### src/rtl/fetch_pkg.sv
// Shared types for the IF/ID fetch stage: FSM state encoding, IF/ID register
// payload and default widths/NOP.
package fetch_pkg;

    localparam int          IF_PC_W           = 16;
    localparam int          IF_INSTR_W        = 32;
    localparam logic [31:0] NOP_INSTR_DEFAULT = 32'h0000_0013;  // addi x0,x0,0

    typedef enum logic [2:0] {
        IDLE = 3'd0,
        REQ  = 3'd1,
        WAIT = 3'd2,
        HOLD = 3'd3,
        KILL = 3'd4
    } fetch_state_t;

    typedef struct packed {
        logic                  valid;
        logic [IF_INSTR_W-1:0] instr;
        logic [IF_PC_W-1:0]    pc;
        logic [IF_PC_W-1:0]    inc_pc;
    } if_id_t;

endpackage

### src/rtl/if_id_reg.sv
// IF/ID pipeline register. Priority: flush > hold > load > bubble.
// Flush and bubble squash valid/instr only; pc fields keep their last value.
module if_id_reg
    import fetch_pkg::*;
#(
    parameter logic [IF_INSTR_W-1:0] NOP = NOP_INSTR_DEFAULT
) (
    input  logic   clk,
    input  logic   rst,
    input  logic   flush,
    input  logic   hold,
    input  logic   load,
    input  if_id_t din,
    output if_id_t q
);

    always_ff @(posedge clk or posedge rst) begin
        if (rst) begin
            q.valid  <= 1'b0;
            q.instr  <= NOP;
            q.pc     <= '0;
            q.inc_pc <= '0;
        end else if (flush) begin
            q.valid <= 1'b0;
            q.instr <= NOP;
        end else if (!hold) begin
            if (load) begin
                q <= din;
            end else begin
                q.valid <= 1'b0;
                q.instr <= NOP;
            end
        end
    end

endmodule

### src/rtl/if_id_fetch_stage.sv
// Instruction fetch stage: one outstanding imem request, skid buffer for decode
// back-pressure, flush squashing. Optional perf counters under IF_PERF_CNT_EN.
module if_id_fetch_stage
    import fetch_pkg::*;
#(
    // The IF/ID payload struct is sized by the package widths; keep these equal.
    parameter int                     PC_WIDTH    = IF_PC_W,
    parameter int                     INSTR_WIDTH = IF_INSTR_W,
    parameter logic [INSTR_WIDTH-1:0] NOP_INSTR   = NOP_INSTR_DEFAULT
) (
    input  logic                   clk,
    input  logic                   rst,
    input  logic [PC_WIDTH-1:0]    pc,
    input  logic [PC_WIDTH-1:0]    inc_pc,
    output logic                   pc_en,
    output logic                   imem_req,
    output logic [PC_WIDTH-1:0]    imem_addr,
    input  logic [INSTR_WIDTH-1:0] imem_rdata,
    input  logic                   imem_rvalid,
    input  logic                   id_stall,
    input  logic                   flush,
`ifdef IF_PERF_CNT_EN
    output logic [31:0]            perf_fetched,
    output logic [31:0]            perf_stall_cycles,
`endif
    output logic                   id_valid,
    output logic [INSTR_WIDTH-1:0] id_instr,
    output logic [PC_WIDTH-1:0]    id_pc,
    output logic [PC_WIDTH-1:0]    id_inc_pc
);

    fetch_state_t            state, state_nxt;
    logic [PC_WIDTH-1:0]     req_pc, req_inc_pc;
    logic [INSTR_WIDTH-1:0]  skid_instr;
    logic                    skid_cap;
    logic                    ld;
    if_id_t                  ld_d, q;

    always_ff @(posedge clk or posedge rst) begin
        if (rst) state <= IDLE;
        else     state <= state_nxt;
    end

    // pc_en and ld are the same event: an instruction accepted by decode.
    always_comb begin
        state_nxt = state;
        pc_en     = 1'b0;
        ld        = 1'b0;
        skid_cap  = 1'b0;
        case (state)
            IDLE: state_nxt = REQ;
            REQ:  state_nxt = flush ? KILL : WAIT;
            WAIT: begin
                if (imem_rvalid) begin
                    if (flush) begin
                        state_nxt = REQ;
                    end else if (!id_stall) begin
                        ld        = 1'b1;
                        pc_en     = 1'b1;
                        state_nxt = REQ;
                    end else begin
                        skid_cap  = 1'b1;
                        state_nxt = HOLD;
                    end
                end else if (flush) begin
                    state_nxt = KILL;
                end
            end
            HOLD: begin
                if (flush) begin
                    state_nxt = REQ;
                end else if (!id_stall) begin
                    ld        = 1'b1;
                    pc_en     = 1'b1;
                    state_nxt = REQ;
                end
            end
            // A flush here still waits out the pending response.
            KILL: if (imem_rvalid) state_nxt = REQ;
            default: state_nxt = IDLE;
        endcase
    end

    assign imem_req  = (state == REQ);
    assign imem_addr = pc;

    always_ff @(posedge clk or posedge rst) begin
        if (rst) begin
            req_pc     <= '0;
            req_inc_pc <= '0;
        end else if (state == REQ) begin
            req_pc     <= pc;
            req_inc_pc <= inc_pc;
        end
    end

    always_ff @(posedge clk or posedge rst) begin
        if (rst)           skid_instr <= '0;
        else if (skid_cap) skid_instr <= imem_rdata;
    end

    always_comb begin
        ld_d.valid  = 1'b1;
        ld_d.instr  = IF_INSTR_W'((state == HOLD) ? skid_instr : imem_rdata);
        ld_d.pc     = IF_PC_W'(req_pc);
        ld_d.inc_pc = IF_PC_W'(req_inc_pc);
    end

    if_id_reg #(
        .NOP (IF_INSTR_W'(NOP_INSTR))
    ) u_if_id_reg (
        .clk   (clk),
        .rst   (rst),
        .flush (flush),
        .hold  (id_stall),
        .load  (ld),
        .din   (ld_d),
        .q     (q)
    );

    assign id_valid  = q.valid;
    assign id_instr  = INSTR_WIDTH'(q.instr);
    assign id_pc     = PC_WIDTH'(q.pc);
    assign id_inc_pc = PC_WIDTH'(q.inc_pc);

`ifdef IF_PERF_CNT_EN
    always_ff @(posedge clk or posedge rst) begin
        if (rst) begin
            perf_fetched      <= '0;
            perf_stall_cycles <= '0;
        end else begin
            if (pc_en) perf_fetched <= perf_fetched + 32'd1;
            if (state == HOLD || (state == WAIT && !imem_rvalid))
                perf_stall_cycles <= perf_stall_cycles + 32'd1;
        end
    end
`endif

endmodule
### config.mk
export PLATFORM = ihp-sg13g2
export DESIGN_NAME = if_id_fetch_stage
export DESIGN_NICKNAME = d
export VERILOG_FILES = /design/src/rtl/fetch_pkg.sv /design/src/rtl/if_id_reg.sv /design/src/rtl/if_id_fetch_stage.sv
export SDC_FILE = /design/constraint.sdc
export NUM_CORES = 1
export LEC_CHECK = 0
export ABC_AREA = 1
export BUFFER_PORTS_ARGS = -buffer_cell sg13g2_buf_2
export CORE_ASPECT_RATIO = 1.5
export CORE_UTILIZATION = 50
export DETAILED_ROUTE_END_ITERATION = 16
export PLACE_DENSITY = 0.73
export SLEW_MARGIN = 20
export SYNTH_ARGS = -nofsm -noshare
export SYNTH_HDL_FRONTEND = slang
export SYNTH_SLANG_ARGS = --single-unit
### constraint.sdc
create_clock -name clk -period 4.1 [get_ports clk]
set_input_delay 0.205 -clock clk [delete_from_list [all_inputs] [get_ports clk]]
set_output_delay 0.205 -clock clk [all_outputs]
set_load 0.02 [all_outputs]
# == Word level (Yosys, flattened, before mapping) ==
# Cells that the tools add are included.
# op_classes
muxes,22
reduce_logical,3
eq_ne,8
bitwise,2
# ops
op,n
$mux 33,2
$mux 65,1
$mux 32,2
$mux 3,6
$pmux 3 s5,1
$mux 1,7
$eq 3x2->1 const B,2
$ne 3x3->1 const B,2
$reduce_and 3->1,2
$mux 2,2
$eq 3x1->1 const B,1
$eq 3x3->1 const B,1
$logic_not 3->1,1
$ne 2x1->1 const B,1
$ne 2x2->1 const B,1
$not 1->1,2
$pmux 1 s2,1
# word_totals
output_inout_bits,83
reg_bits,132

# == Longest topological paths before layout ==
# Gate-level depths: netlist of the first run.
# depth
depth_word,7
depth_mapped,9
mapped_depth_nobuf,7

# == Cells and area by module ==
# Synthesis of the first run repeated with hierarchy kept, for this count alone.
# hier_totals
cells_unflattened,616
hier_area_um2,10810.2
# modules_own_cells
mod,n_inst,area_each_um2,seq_area_each_um2,cells_per_inst
if_id_fetch_stage,1,5655.5,3282.2,326
if_id_reg,1,5154.7,3184.3,290

# == Worst setup path after synthesis of the first run ==
# Ideal clock, no wire load.
# synth_timing
path_type,register to output
start,register state[1]
end,output pc_en
setup_slack_ns,3.196
required_time_ns,3.895
stages_incl_launch_ff,8
arrival_ns,0.699
path_cell_list,dfrbpq_1 > inv_2 > nor2_1 > o21ai_1 > nor2b_2 > buf_8 > buf_8 > buf_8
# synth_between
elab_chain_cells,2
elab_cells_between_ends,3
cone_classes,eq/ne (2); mux (1)
# synth_rtl
element,line,source
"start, declared",if_id_fetch_stage.sv:32,"fetch_state_t state, state_nxt;"
"start signal, assigned",if_id_fetch_stage.sv:41,else state <= state_nxt;
$eq 3x2->1,if_id_fetch_stage.sv:50,case (state)
$pmux 1 s2 *,if_id_fetch_stage.sv:50,
"end, declared",if_id_fetch_stage.sv:15,"output logic pc_en,"
# Every way passes the cells marked *; elsewhere a longest branch is shown, timed or not.

# == Worst setup path after layout of the first run ==
# layout_timing
start,register state[0]
end,output imem_req
# layout_between
elab_chain_cells,1
# layout_rtl
element,line,source
$eq 3x1->1,if_id_fetch_stage.sv:84,assign imem_req = (state == REQ);
"end, declared",if_id_fetch_stage.sv:16,"output logic imem_req,"
# No other way between the ends.

==> key figures, run 1 <==
STA
  – Slew Viols, Final: 0
  – Worst slew margin: 89.5%
  – Least-Margin Pin Slew: 0.263 ns
  – Skew final: 0.00989 ns
  – Hold slack: 0.0159 ns
  – Max-fanout violation count: 1
  – Final hold violation count: 0
  – Crit path time final: 1.75 ns
  – Tcrit/Tclk final: 42.7%
  – Setup TNS: 0 ns
  – RSZ-0062 raised after global routing: no
  – F_max: 571 MHz
  – Final setup fails: 0

Synth
  – Yosys reg bits: 132
  – Yosys cell types: 19
  – Synthesized cell area: 10,700 um^2
  – Post-Syn Area per Cell: 16.7 um^2
  – Warnings from Yosys: 1
  – Mapped Cells: 638
  – Syn nets: 707
  – Post-synthesis sequential area ratio: 60.6%

Run
  – Max_cap viols: 0

Worst setup path
  – Worst path required time: 3.89 ns
  – Setup Crit Path Kind: register to output port
  – CP Max Fanout: 8
  – Worst path bufs/invs: 5
  – CP arrival: 1.55 ns
  – Startpoint Class: register
  – Crit-path max cell delay: 0.23 ns
  – Crit path top cell by count: buf_1
  – Crit-path leading delay family: buffers and inverters
  – Critical-path cell list: inv_1 > nor3_2 > buf_1 > buf_1 > buf_1 > buf_2
  – Crit path capture type: output port
  – Critical path's slowest cell: dfrbpq_1

Power
  – Total power: 0.00511 W
  – Cell area power density: 372 nW/um^2
  – Worst vdd ir: 8.72 mV
  – Leak pwr: 538 nW

Hold path
  – Hold WC Path Type: input port to register

Clock tree
  – Post-CTS sizing: 0
  – Clock-pin slew on the worst setup and hold paths: 0.02 ns
  – H-tree depth: 5
  – Clk sinks: 132
  – Cts bufs inserted: 49
  – Clk Latency, worst-skew pair: 0.36 ns
  – CTS tree: done
  – Clock root buffer: buf_8
  – Clock buffer depth: 3

Global route
  – Largest net degree at the start of global routing: 17
  – Overflow after GRT: 0
  – Initial antenna violation count: 0
  – All-layer global routing usage: 8.43%
  – Vias in the first global route: 5,071
  – First-pass GRT wire length: 32,100 um

Final layout
  – # diodes: 0
  – P&R area growth vs syn: 28.7%
  – Fin cells: 879
  – Most common cell after layout, fill and taps aside: nand2_1
  – Commonest cells after routing, fill and taps aside: nand2_1 (166), buf_2 (151), dfrbpq_1 (132), o21ai_1 (96), inv_1 (81)
  – Ratio of cells with drive above 1 in the final layout: 25.7%
  – Fill count: 1,014
  – Layout net count: 946

Routing
  – Metal3 Wirelength: 9700 um
  – WL/cell: 23.4 um
  – WL final: 20,500 um
  – Drc violations: 0
  – Drt pass-1 iters: 4
  – DRT Metal2 WL: 10,600 um
  – Antenna Violating Nets Remaining: 0
  – Metal4 wire length: 222 um
  – Via Count: 4,790
  – Via/cell ratio: 5.45
  – Drt initial violations: 178

Floorplan
  – I/O pins: 152
  – Die Area: 33,000 um^2
  – Core Rows: 46
  – Core footprint: 20,700 um^2
  – Die height: 214 um
  – Tap Count: 0
  – Initial Util: 51.6%
  – Die Wd: 154 um

Placed design
  – Hpwl dp: 15,600 um
  – Gpl congestion: 0.603
  – IO buf count: 151
  – Placed cells: 803

Run status
  – Failing checks: fanout limit
  – Status: complete, but fails checks
final cells by class:
cell class	instances	area, um^2	share of cell area [%]
clock inverters	4	21.8	0.158
repair buffers	240	2220	16.2
multi-input cells	376	3100	22.5
inverters	78	426	3.10
flip-flops and latches	132	6470	47.1
clock buffers	49	1500	10.9
layer usage:
layer	track usage, %	vias to the layer above	part of all wire, %
Metal1	-	2559	-
Metal4	0.0276	0	1.1
Metal3	13.9	62	47
Metal5	0	-	0
Metal2	20.5	2169	52
repair_timing:
| action | CTS | global route |
|---|---|---|
| hold endpoints to repair | 11 | 12 |
| setup buffers | 0 | 0 |
| hold buffers | 11 | 12 |
final timing paths:
path / from / end / slack (ns) / cells after the start
worst max register to register: state[1] / u_if_id_reg.q[3] / 2.38 / 11
max in group asynchronous: rst / skid_instr[19] / 3.03 / 6
worst min-delay path: inc_pc[15] / req_inc_pc[15] / 0.02 / 3
worst min register to register: u_if_id_reg.q[33] / u_if_id_reg.q[33] / 0.29 / 2
min in group asynchronous: rst / req_inc_pc[0] / 0.17 / 2
worst max-delay path: state[0] / imem_req / 2.35 / 6
per-stage QoR:
step                instance area, um^2  setup slack, ns  util, %
floorplan                         10700             1.43        -
global placement                  11800             2.50     57.2
detailed placement                11800             2.41     57.2
CTS                               13500             2.33     65.4
global route                      13700             2.20     66.4
finish                            13700             2.35     66.4
kinds of logic after synthesis:
logic type	Yosys count	share of synthesized area [%]
compound gates	135	11.5
simple gates	241	17.5
buf+inv	130	10.4
flops	132	60.6
worst min-delay path, cell delays in order:
cell and delay, ns:
buf_2 0.06, nand2_1 0.04, o21ai_1 0.04
cells in the mapped netlist:
cell        n  area, um^2
a21oi_1    38         345
buf_1      22         160
buf_2      13         118
nor2b_1     2        18.1
buf_16      2        90.7
o21ai_1    96         871
nor2b_2     2        25.4
a21o_1      1        12.7
nand2b_1    1        9.07
nor2_1     43         312
dfrbpq_1  132        6470
buf_4       4        58.1
buf_8      11         259
inv_2       1        7.26
inv_1      77         419
nor3_2      2        32.7
nand3_1     4        36.3
nand2_1   166        1200
nand2_2    21         229
state kept, by name, indices dropped and copies added, names as in the netlist:
signal / count
skid_instr: 32
req_pc: 16
req_inc_pc: 16
u_if_id_reg.q: 65
state: 3
power breakdown:
group	switching [W]	internal (W)	total [W]
combinational	0.000590	0.000349	0.000940
sequential	0.000125	0.00243	0.00255
clock	0.000460	0.00116	0.00162
total	0.00118	0.00393	0.00511
(Power assumes the default switching activity.)
==> inputs of run 2 (changes only) <==
Clock period 4.1 ns to 1.8 ns, I/O delays scaled along.
==> key figures, run 2 (synthesis results as in run 1) <==
Run status
  – Status: complete, but fails checks
  – Failing checks: fanout limit

Routing
  – Highest routed metal layer: Metal4
  – Drt initial violations: 200 (+12%)
  – Drc violations: 0 (unchanged)
  – Metal4 wire length: 239 um (+7.7%)
  – Metal3 Wirelength: 10,100 um (+4.4%)
  – Via Count: 4,959 (+3.5%)
  – Via/cell ratio: 5.28 (-3.1%)
  – WL/cell: 23.7 um (+1.4%)
  – Antenna Violating Nets Remaining: 0 (unchanged)
  – WL final: 22,200 um (+8.4%)
  – Drt pass-1 iters: 4 (unchanged)
  – DRT Metal2 WL: 11,900 um (+12%)

Floorplan
  – Initial Util: 51.6% (unchanged)
  – Die Wd: 154 um (unchanged)
  – Die Area: 33,000 um^2 (unchanged)
  – Die height: 214 um (unchanged)
  – Core Rows: 46 (unchanged)
  – Tap Count: 0 (unchanged)
  – I/O pins: 152 (unchanged)
  – Core footprint: 20,700 um^2 (unchanged)

Global route
  – Overflow after GRT: 0 (unchanged)
  – All-layer global routing usage: 9.22% (+0.80 points)
  – Largest net degree at the start of global routing: 17 (unchanged)
  – Initial antenna violation count: 0 (unchanged)
  – First-pass GRT wire length: 34,900 um (+8.7%)
  – Vias in the first global route: 5,240 (+3.3%)

Clock tree
  – Cts bufs inserted: 49 (unchanged)
  – Post-CTS sizing: 0 (unchanged)
  – CTS tree: done
  – Clock root buffer: buf_8
  – Clk Latency, worst-skew pair: 0.36 ns (about the same)
  – H-tree depth: 5 (unchanged)
  – Clk sinks: 132 (unchanged)
  – Clock buffer depth: 3 (unchanged)
  – Clock-pin slew on the worst setup and hold paths: 0.02 ns (about the same)

Placed design
  – IO buf count: 151 (unchanged)
  – Gpl congestion: 0.599 (-0.66%)
  – Hpwl dp: 16,000 um (+2.9%)

Power
  – Worst vdd ir: 11.6 mV (+33%)
  – Cell area power density: 806 nW/um^2 (+120%)
  – Total power: 0.0118 W (+130%)
  – Leak pwr: 513 nW (-4.6%)

STA
  – Final setup fails: 0 (unchanged)
  – Slew Viols, Final: 0 (unchanged)
  – Max-fanout violation count: 1 (unchanged)
  – Worst slew margin: 87.4% (-2.1 points)
  – Final hold violation count: 0 (unchanged)
  – Least-Margin Pin Slew: 0.315 ns (+0.0524 ns)
  – F_max: 692 MHz
  – RSZ-0062 raised after global routing: no
  – Skew final: 0.00883 ns (-0.00105 ns)
  – Crit path time final: 1.44 ns
  – Setup TNS: 0 ns (unchanged)
  – Tcrit/Tclk final: 80.3%

Worst setup path
  – Crit-path max cell delay: 0.23 ns (about the same)
  – CP arrival: 1.35 ns (-0.20 ns)
  – Crit-path leading delay family: buffers and inverters
  – Worst path bufs/invs: 4 (-1)
  – R2r setup slk: 0.38 ns (-2.00 ns)
  – Setup Crit Path Kind: register to output port
  – Critical-path cell list: inv_2 > nor2_1 > o21ai_1 > nor2b_2 > buf_1 > buf_1 > buf_2
  – Crit path top cell by count: buf_1
  – CP Max Fanout: 6 (-2)
  – Crit path capture type: output port
  – Critical path's slowest cell: dfrbpq_1
  – Worst path required time: 1.71 ns (-2.18 ns)
  – Startpoint Class: register

Final layout
  – Most common cell after layout, fill and taps aside: nand2_1
  – Number of flip-flops in the largest register: 65 (unchanged)
  – Ratio of cells with drive above 1 in the final layout: 24.8% (-0.90 points)
  – Biggest regs: u_if_id_reg.q: 65 flops, skid_instr: 32 flops
  – Commonest cells after routing, fill and taps aside: nand2_1 (166), buf_2 (155), dfrbpq_1 (132), o21ai_1 (96), inv_1 (80)
  – # diodes: 0 (unchanged)
  – P&R area growth vs syn: 36.8%
  – Layout net count: 1,006 (+6.3%)
  – Most flop-heavy register: u_if_id_reg.q

Run
  – Max_cap viols: 0 (unchanged)

Hold path
  – Hold WC Path Type: input port to register
[run 2: changes by cell type in the layout (fill, tap and decap cells not counted), sizes merged]
cell / change
dlygate4sd3: +45
buf: +15
[run 2: area by class of cell]
cell class	count	area (um^2)
inverters	78	428
flip-flops and latches	132	6470
fillers	918	6090
multi-input cells	376	3100
clock buffers	49	1500
repair buffers	300	3090
clock inverters	4	21.8
[run 2: final timing paths]
kind,startpoint,end,cells past startpoint
setup / recovery,state[1],pc_en,7
hold / removal,imem_rvalid,u_if_id_reg.q[33],5
setup reg to reg,state[0],state[2],6
hold reg to reg,u_if_id_reg.q[54],u_if_id_reg.q[54],2
max in group asynchronous,rst,skid_instr[24],5
min in group asynchronous,rst,u_if_id_reg.q[60],3
[run 2: repair_timing]
action / CTS / global route
endpoints found under the hold margin: 89 / 0
setup endpoints to repair: 0 / 0
setup buffers: 0 / 0
hold buffers: 68 / 0
[run 2: metal layers]
layer   GRT usage (%)  up-vias
Metal5              0        -
Metal4              0        0
Metal3           14.8       46
Metal2           23.0     2228
Metal1              -     2685
[run 2: worst min-delay path, cell delays in order]
cell     delay (ns)
buf_2          0.09
nand3_1        0.06
nand2_1        0.05
nand2_1        0.04
nand2_1        0.04
[run 2: stage by stage]
stage / hold slack (ns) / worst slack, ns / cells / instance area [um^2] / util (%)
finish: 0.0265 / 0.355 / 939 / 14600 / 70.6
global route: 0.0235 / 0.236 / 939 / 14600 / 70.6
CTS: 0.00890 / 0.342 / 939 / 14600 / 70.6
detailed placement: 0.259 / 0.548 / 818 / 12000 / 57.8
global placement: 0.257 / 0.581 / 818 / 12000 / 57.8
floorplan: 0.183 / 0.348 / 638 / 10700 / -
[run 2: report_power, final]
group | switching, W | internal [W] | total, W
Clock | 0.00106 | 0.00263 | 0.00369
Combinational | 0.00137 | 0.000895 | 0.00226
Sequential | 0.000289 | 0.00553 | 0.00582
==> inputs of run 3 (changes only) <==
Settings changed: ABC_AREA 1 to 0, CORE_UTILIZATION 50 to 48, PLACE_DENSITY 0.73 to 0.74.
Clock period 1.8 ns to 1.3 ns, I/O delays scaled along.
==> key figures, run 3 <==
Run status
  – Status: complete, but fails checks
  – Failing checks: fanout limit

Power
  – Internal Power: 0.0131 W (+45%)
  – Switch share: 20.4% (-2.6 points)
  – Sequential power share: 49.7% (+0.3 points)
  – Clock share of power: 31.4% (about the same)
  – Cell area power density: 1150 nW/um^2 (+43%)
  – Combinational share of power: 18.9% (-0.3 points)
  – NetSw: 0.00336 W (+24%)
  – Worst vdd ir: 13.3 mV (+15%)
  – Leak pwr: 544 nW (+6.0%)
  – Total power: 0.0165 W (+40%)

Global route
  – Initial antenna violation count: 0 (unchanged)
  – Overflow after GRT: 0 (unchanged)
  – Largest net degree at the start of global routing: 17 (unchanged)
  – First-pass GRT wire length: 33,000 um (-5.6%)
  – All-layer global routing usage: 8.99% (-0.24 points)
  – Vias in the first global route: 4,489 (-14%)

Worst setup path
  – Crit-path max cell delay: 0.21 ns (-0.02 ns)
  – Critical-path cell list: nor2b_2 > nor2b_1 > buf_8 > buf_4 > buf_2
  – Critical path's slowest cell: dfrbpq_2
  – Worst setup path startpoint: state[0]
  – Startpoint Class: register
  – Worst flop-to-flop path startpoint: state[2]
  – Crit path capture type: output port
  – CP arrival: 1.17 ns (-0.18 ns)
  – Setup Crit Path Kind: register to output port
  – R2r setup slk: 0.08 ns (-0.30 ns)
  – CP Max Fanout: 8 (+2)
  – Worst path required time: 1.24 ns (-0.47 ns)

Final layout
  – Ratio of cells with drive above 1 in the final layout: 33.7% (+8.9 points)
  – Layout net count: 759 (-25%)
  – Multi-input combinational cell area: 2930 um^2 (-5.2%)
  – Most flop-heavy register: u_if_id_reg.q
  – # diodes: 0 (unchanged)
  – Fill count: 796 (-13%)
  – Finished Core Util: 69.7% (-0.85 points)
  – P&R area growth vs syn: 42.3%
  – Commonest cells after routing, fill and taps aside: buf_2 (163), dfrbpq_1 (129), mux2_1 (127), dlygate4sd3_1 (68), buf_1 (42)
  – Number of flip-flops in the largest register: 65 (unchanged)
  – Biggest regs: u_if_id_reg.q: 65 flops, skid_instr: 32 flops
  – Most common cell after layout, fill and taps aside: buf_2
  – Reg area: 6470 um^2 (about the same)

Synth
  – Largest cells by area after synthesis: dfrbpq_1 (65%), mux2_1 (23%), a22oi_1 (3.4%)
  – Mapped Cells: 393 (-38%)
  – Yosys cell types: 20 (+1)
  – Syn nets: 462 (-35%)
  – Main combinational cell family by area after synthesis: multiplexers
  – Yosys reg bits: 132 (unchanged)
  – Most common cell in the netlist: dfrbpq_1
  – XOR/XNOR Fraction of Synth Area: 0% (unchanged)
  – Commonest cells in the netlist: dfrbpq_1 (132), mux2_1 (127), inv_1 (37), a22oi_1 (31), buf_1 (20)
  – Post-synth top area cell: dfrbpq_1
  – Simple-gate share of the synthesized area: 1.92% (-16 points)
  – Post-synthesis compound-gate area fraction: 4.28% (-7.2 points)
  – Warnings from Yosys: 1 (unchanged)
  – Synthesized cell area: 10,000 um^2 (-6.1%)
  – Top cell type's share of synthesized area: 64.5% (+4.0 points)
  – Mux contribution to synthesized area: 23.0% (+23 points)
  – Synth Flop Type: dfrbpq_1
  – Post-Syn Area per Cell: 25.5 um^2 (+52%)
  – Post-synthesis sequential area ratio: 64.5% (+4.0 points)

STA
  – Skew final: 0.0174 ns (+0.00859 ns)
  – Crit path time final: 1.23 ns
  – Worst slew margin: 90.0% (+2.6 points)
  – Final setup fails: 0 (unchanged)
  – Tcrit/Tclk final: 94.7%
  – Least-Margin Pin Slew: 0.250 ns (-0.0649 ns)
  – RSZ-0062 raised after global routing: no
  – Max-fanout violation count: 1 (unchanged)
  – Slew Viols, Final: 0 (unchanged)
  – F_max: 812 MHz
  – Final hold violation count: 0 (unchanged)
  – Setup TNS: 0 ns (unchanged)

Routing
  – Drt initial violations: 170 (-15%)
  – WL/cell: 30.8 um (+30%)
  – Drt pass-1 iters: 5 (+1)
  – DRT Metal2 WL: 11,700 um (-1.9%)
  – Metal3 Wirelength: 9330 um (-7.9%)
  – WL final: 21,300 um (-4.3%)
  – Antenna Violating Nets Remaining: 0 (unchanged)
  – Metal4 wire length: 302 um (+26%)
  – Via Count: 3,998 (-19%)
  – Drc violations: 0 (unchanged)
  – Via/cell ratio: 5.78 (+9.4%)

Hold path
  – Hold Startpoint: id_stall
  – Hold WC Path Type: input port to register

Run
  – Max_cap viols: 0 (unchanged)

Clock tree
  – Clock root buffer: buf_8
  – Clock-pin slew on the worst setup and hold paths: 0.02 ns (about the same)
  – H-tree depth: 5 (unchanged)
  – Clock buffer depth: 3 (unchanged)
  – Clk Latency, worst-skew pair: 0.37 ns (about the same)
  – Cts bufs inserted: 49 (unchanged)
  – CTS tree: done
  – Clk sinks: 132 (unchanged)

Floorplan
  – Initial Util: 49.0% (-2.6 points)
  – Die height: 212 um (-0.93%)
  – Die Area: 32,400 um^2 (-1.8%)
  – Core Rows: 46 (unchanged)
  – Die Wd: 153 um (-0.87%)
  – Tap Count: 0 (unchanged)
  – I/O pins: 152 (unchanged)
  – Core footprint: 20,400 um^2 (-1.2%)

Placed design
  – IO buf count: 151 (unchanged)
  – Gpl congestion: 0.542 (-9.5%)
  – Hpwl dp: 14,600 um (-8.7%)
[run 3: cell count changes in the layout (fill, tap and decap cells not counted), moves of 31 or more]
cell,before,now
nand2_1,166,0
mux2_1,0,127
o21ai_1,96,4
inv_1,80,40
nor2_1,43,3
a21oi_1,38,2
buf_1,75,42
a22oi_1,0,31
[run 3: cells by family (layout without fill, tap and decap cells)]
logic type / count (synthesis) / in the layout
flops: 132 / 132
compound gates: 40 / 40
buf+inv: 75 / 374
mux: 127 / 127
simple gates: 19 / 19
[run 3: path summary, 6_finish.rpt]
| path | cells past startpoint | endpoint |
|---|---|---|
| min in group asynchronous | 4 | req_pc[2] |
| setup reg to reg | 7 | u_if_id_reg.q[49] |
| hold reg to reg | 1 | u_if_id_reg.q[12] |
| max in group asynchronous | 5 | req_inc_pc[9] |
| hold / removal | 4 | u_if_id_reg.q[37] |
| setup / recovery | 5 | imem_req |
[run 3: cell type report]
| type | count | share of cell area, % |
|---|---|---|
| Sequential cell | 132 | 45.4 |
| Timing Repair Buffer | 284 | 21.9 |
| Multi-Input combinational cell | 186 | 20.6 |
| Clock buffer | 49 | 10.6 |
| Inverter | 37 | 1.45 |
| Clock inverter | 4 | 0.153 |
[run 3: timing repair]
item / in CTS / in global routing
hold endpoints to repair: 90 / 2
hold buffers: 67 / 1
setup buffers: 4 / 0
pin swaps: 1 / 1
setup endpoints to repair: 2 / 7
gates resized for setup: 9 / 2
[run 3: critical path: cells and delay by family, from the launching register on]
family                 cells  cell delay, ns
flip-flops                 1            0.21
buffers and inverters      3            0.34
AND/OR/NAND/NOR            2            0.26
[run 3: per-layer routing]
| layer | global-route usage, % | part of all wire, % |
|---|---|---|
| Metal3 | 13.9 | 44 |
| Metal5 | 0 | 0 |
| Metal2 | 23.1 | 55 |
| Metal4 | 0.0705 | 1.4 |
[run 3: power by group through the flow]
stage / Sequential [W] / Clock (W) / Combinational [W]
finish: 0.00818 / 0.00516 / 0.00312
global route: 0.00830 / 0.00541 / 0.00334
CTS: 0.00817 / 0.00518 / 0.00312
detailed placement: 0.00819 / 0 / 0.00291
global placement: 0.00815 / 0 / 0.00282
floorplan: 0.00832 / 0 / 0.00183
[run 3: per-stage QoR]
stage	instances	hold slack [ns]	setup WS, ns	area [um^2]
floorplan	393	0.121	0.290	10000
global placement	567	0.234	0.136	11500
detailed placement	567	0.250	0.103	11500
CTS	691	0.0167	0.00169	14200
global route	692	0.0604	0.00179	14300
finish	692	0.0599	0.0690	14300
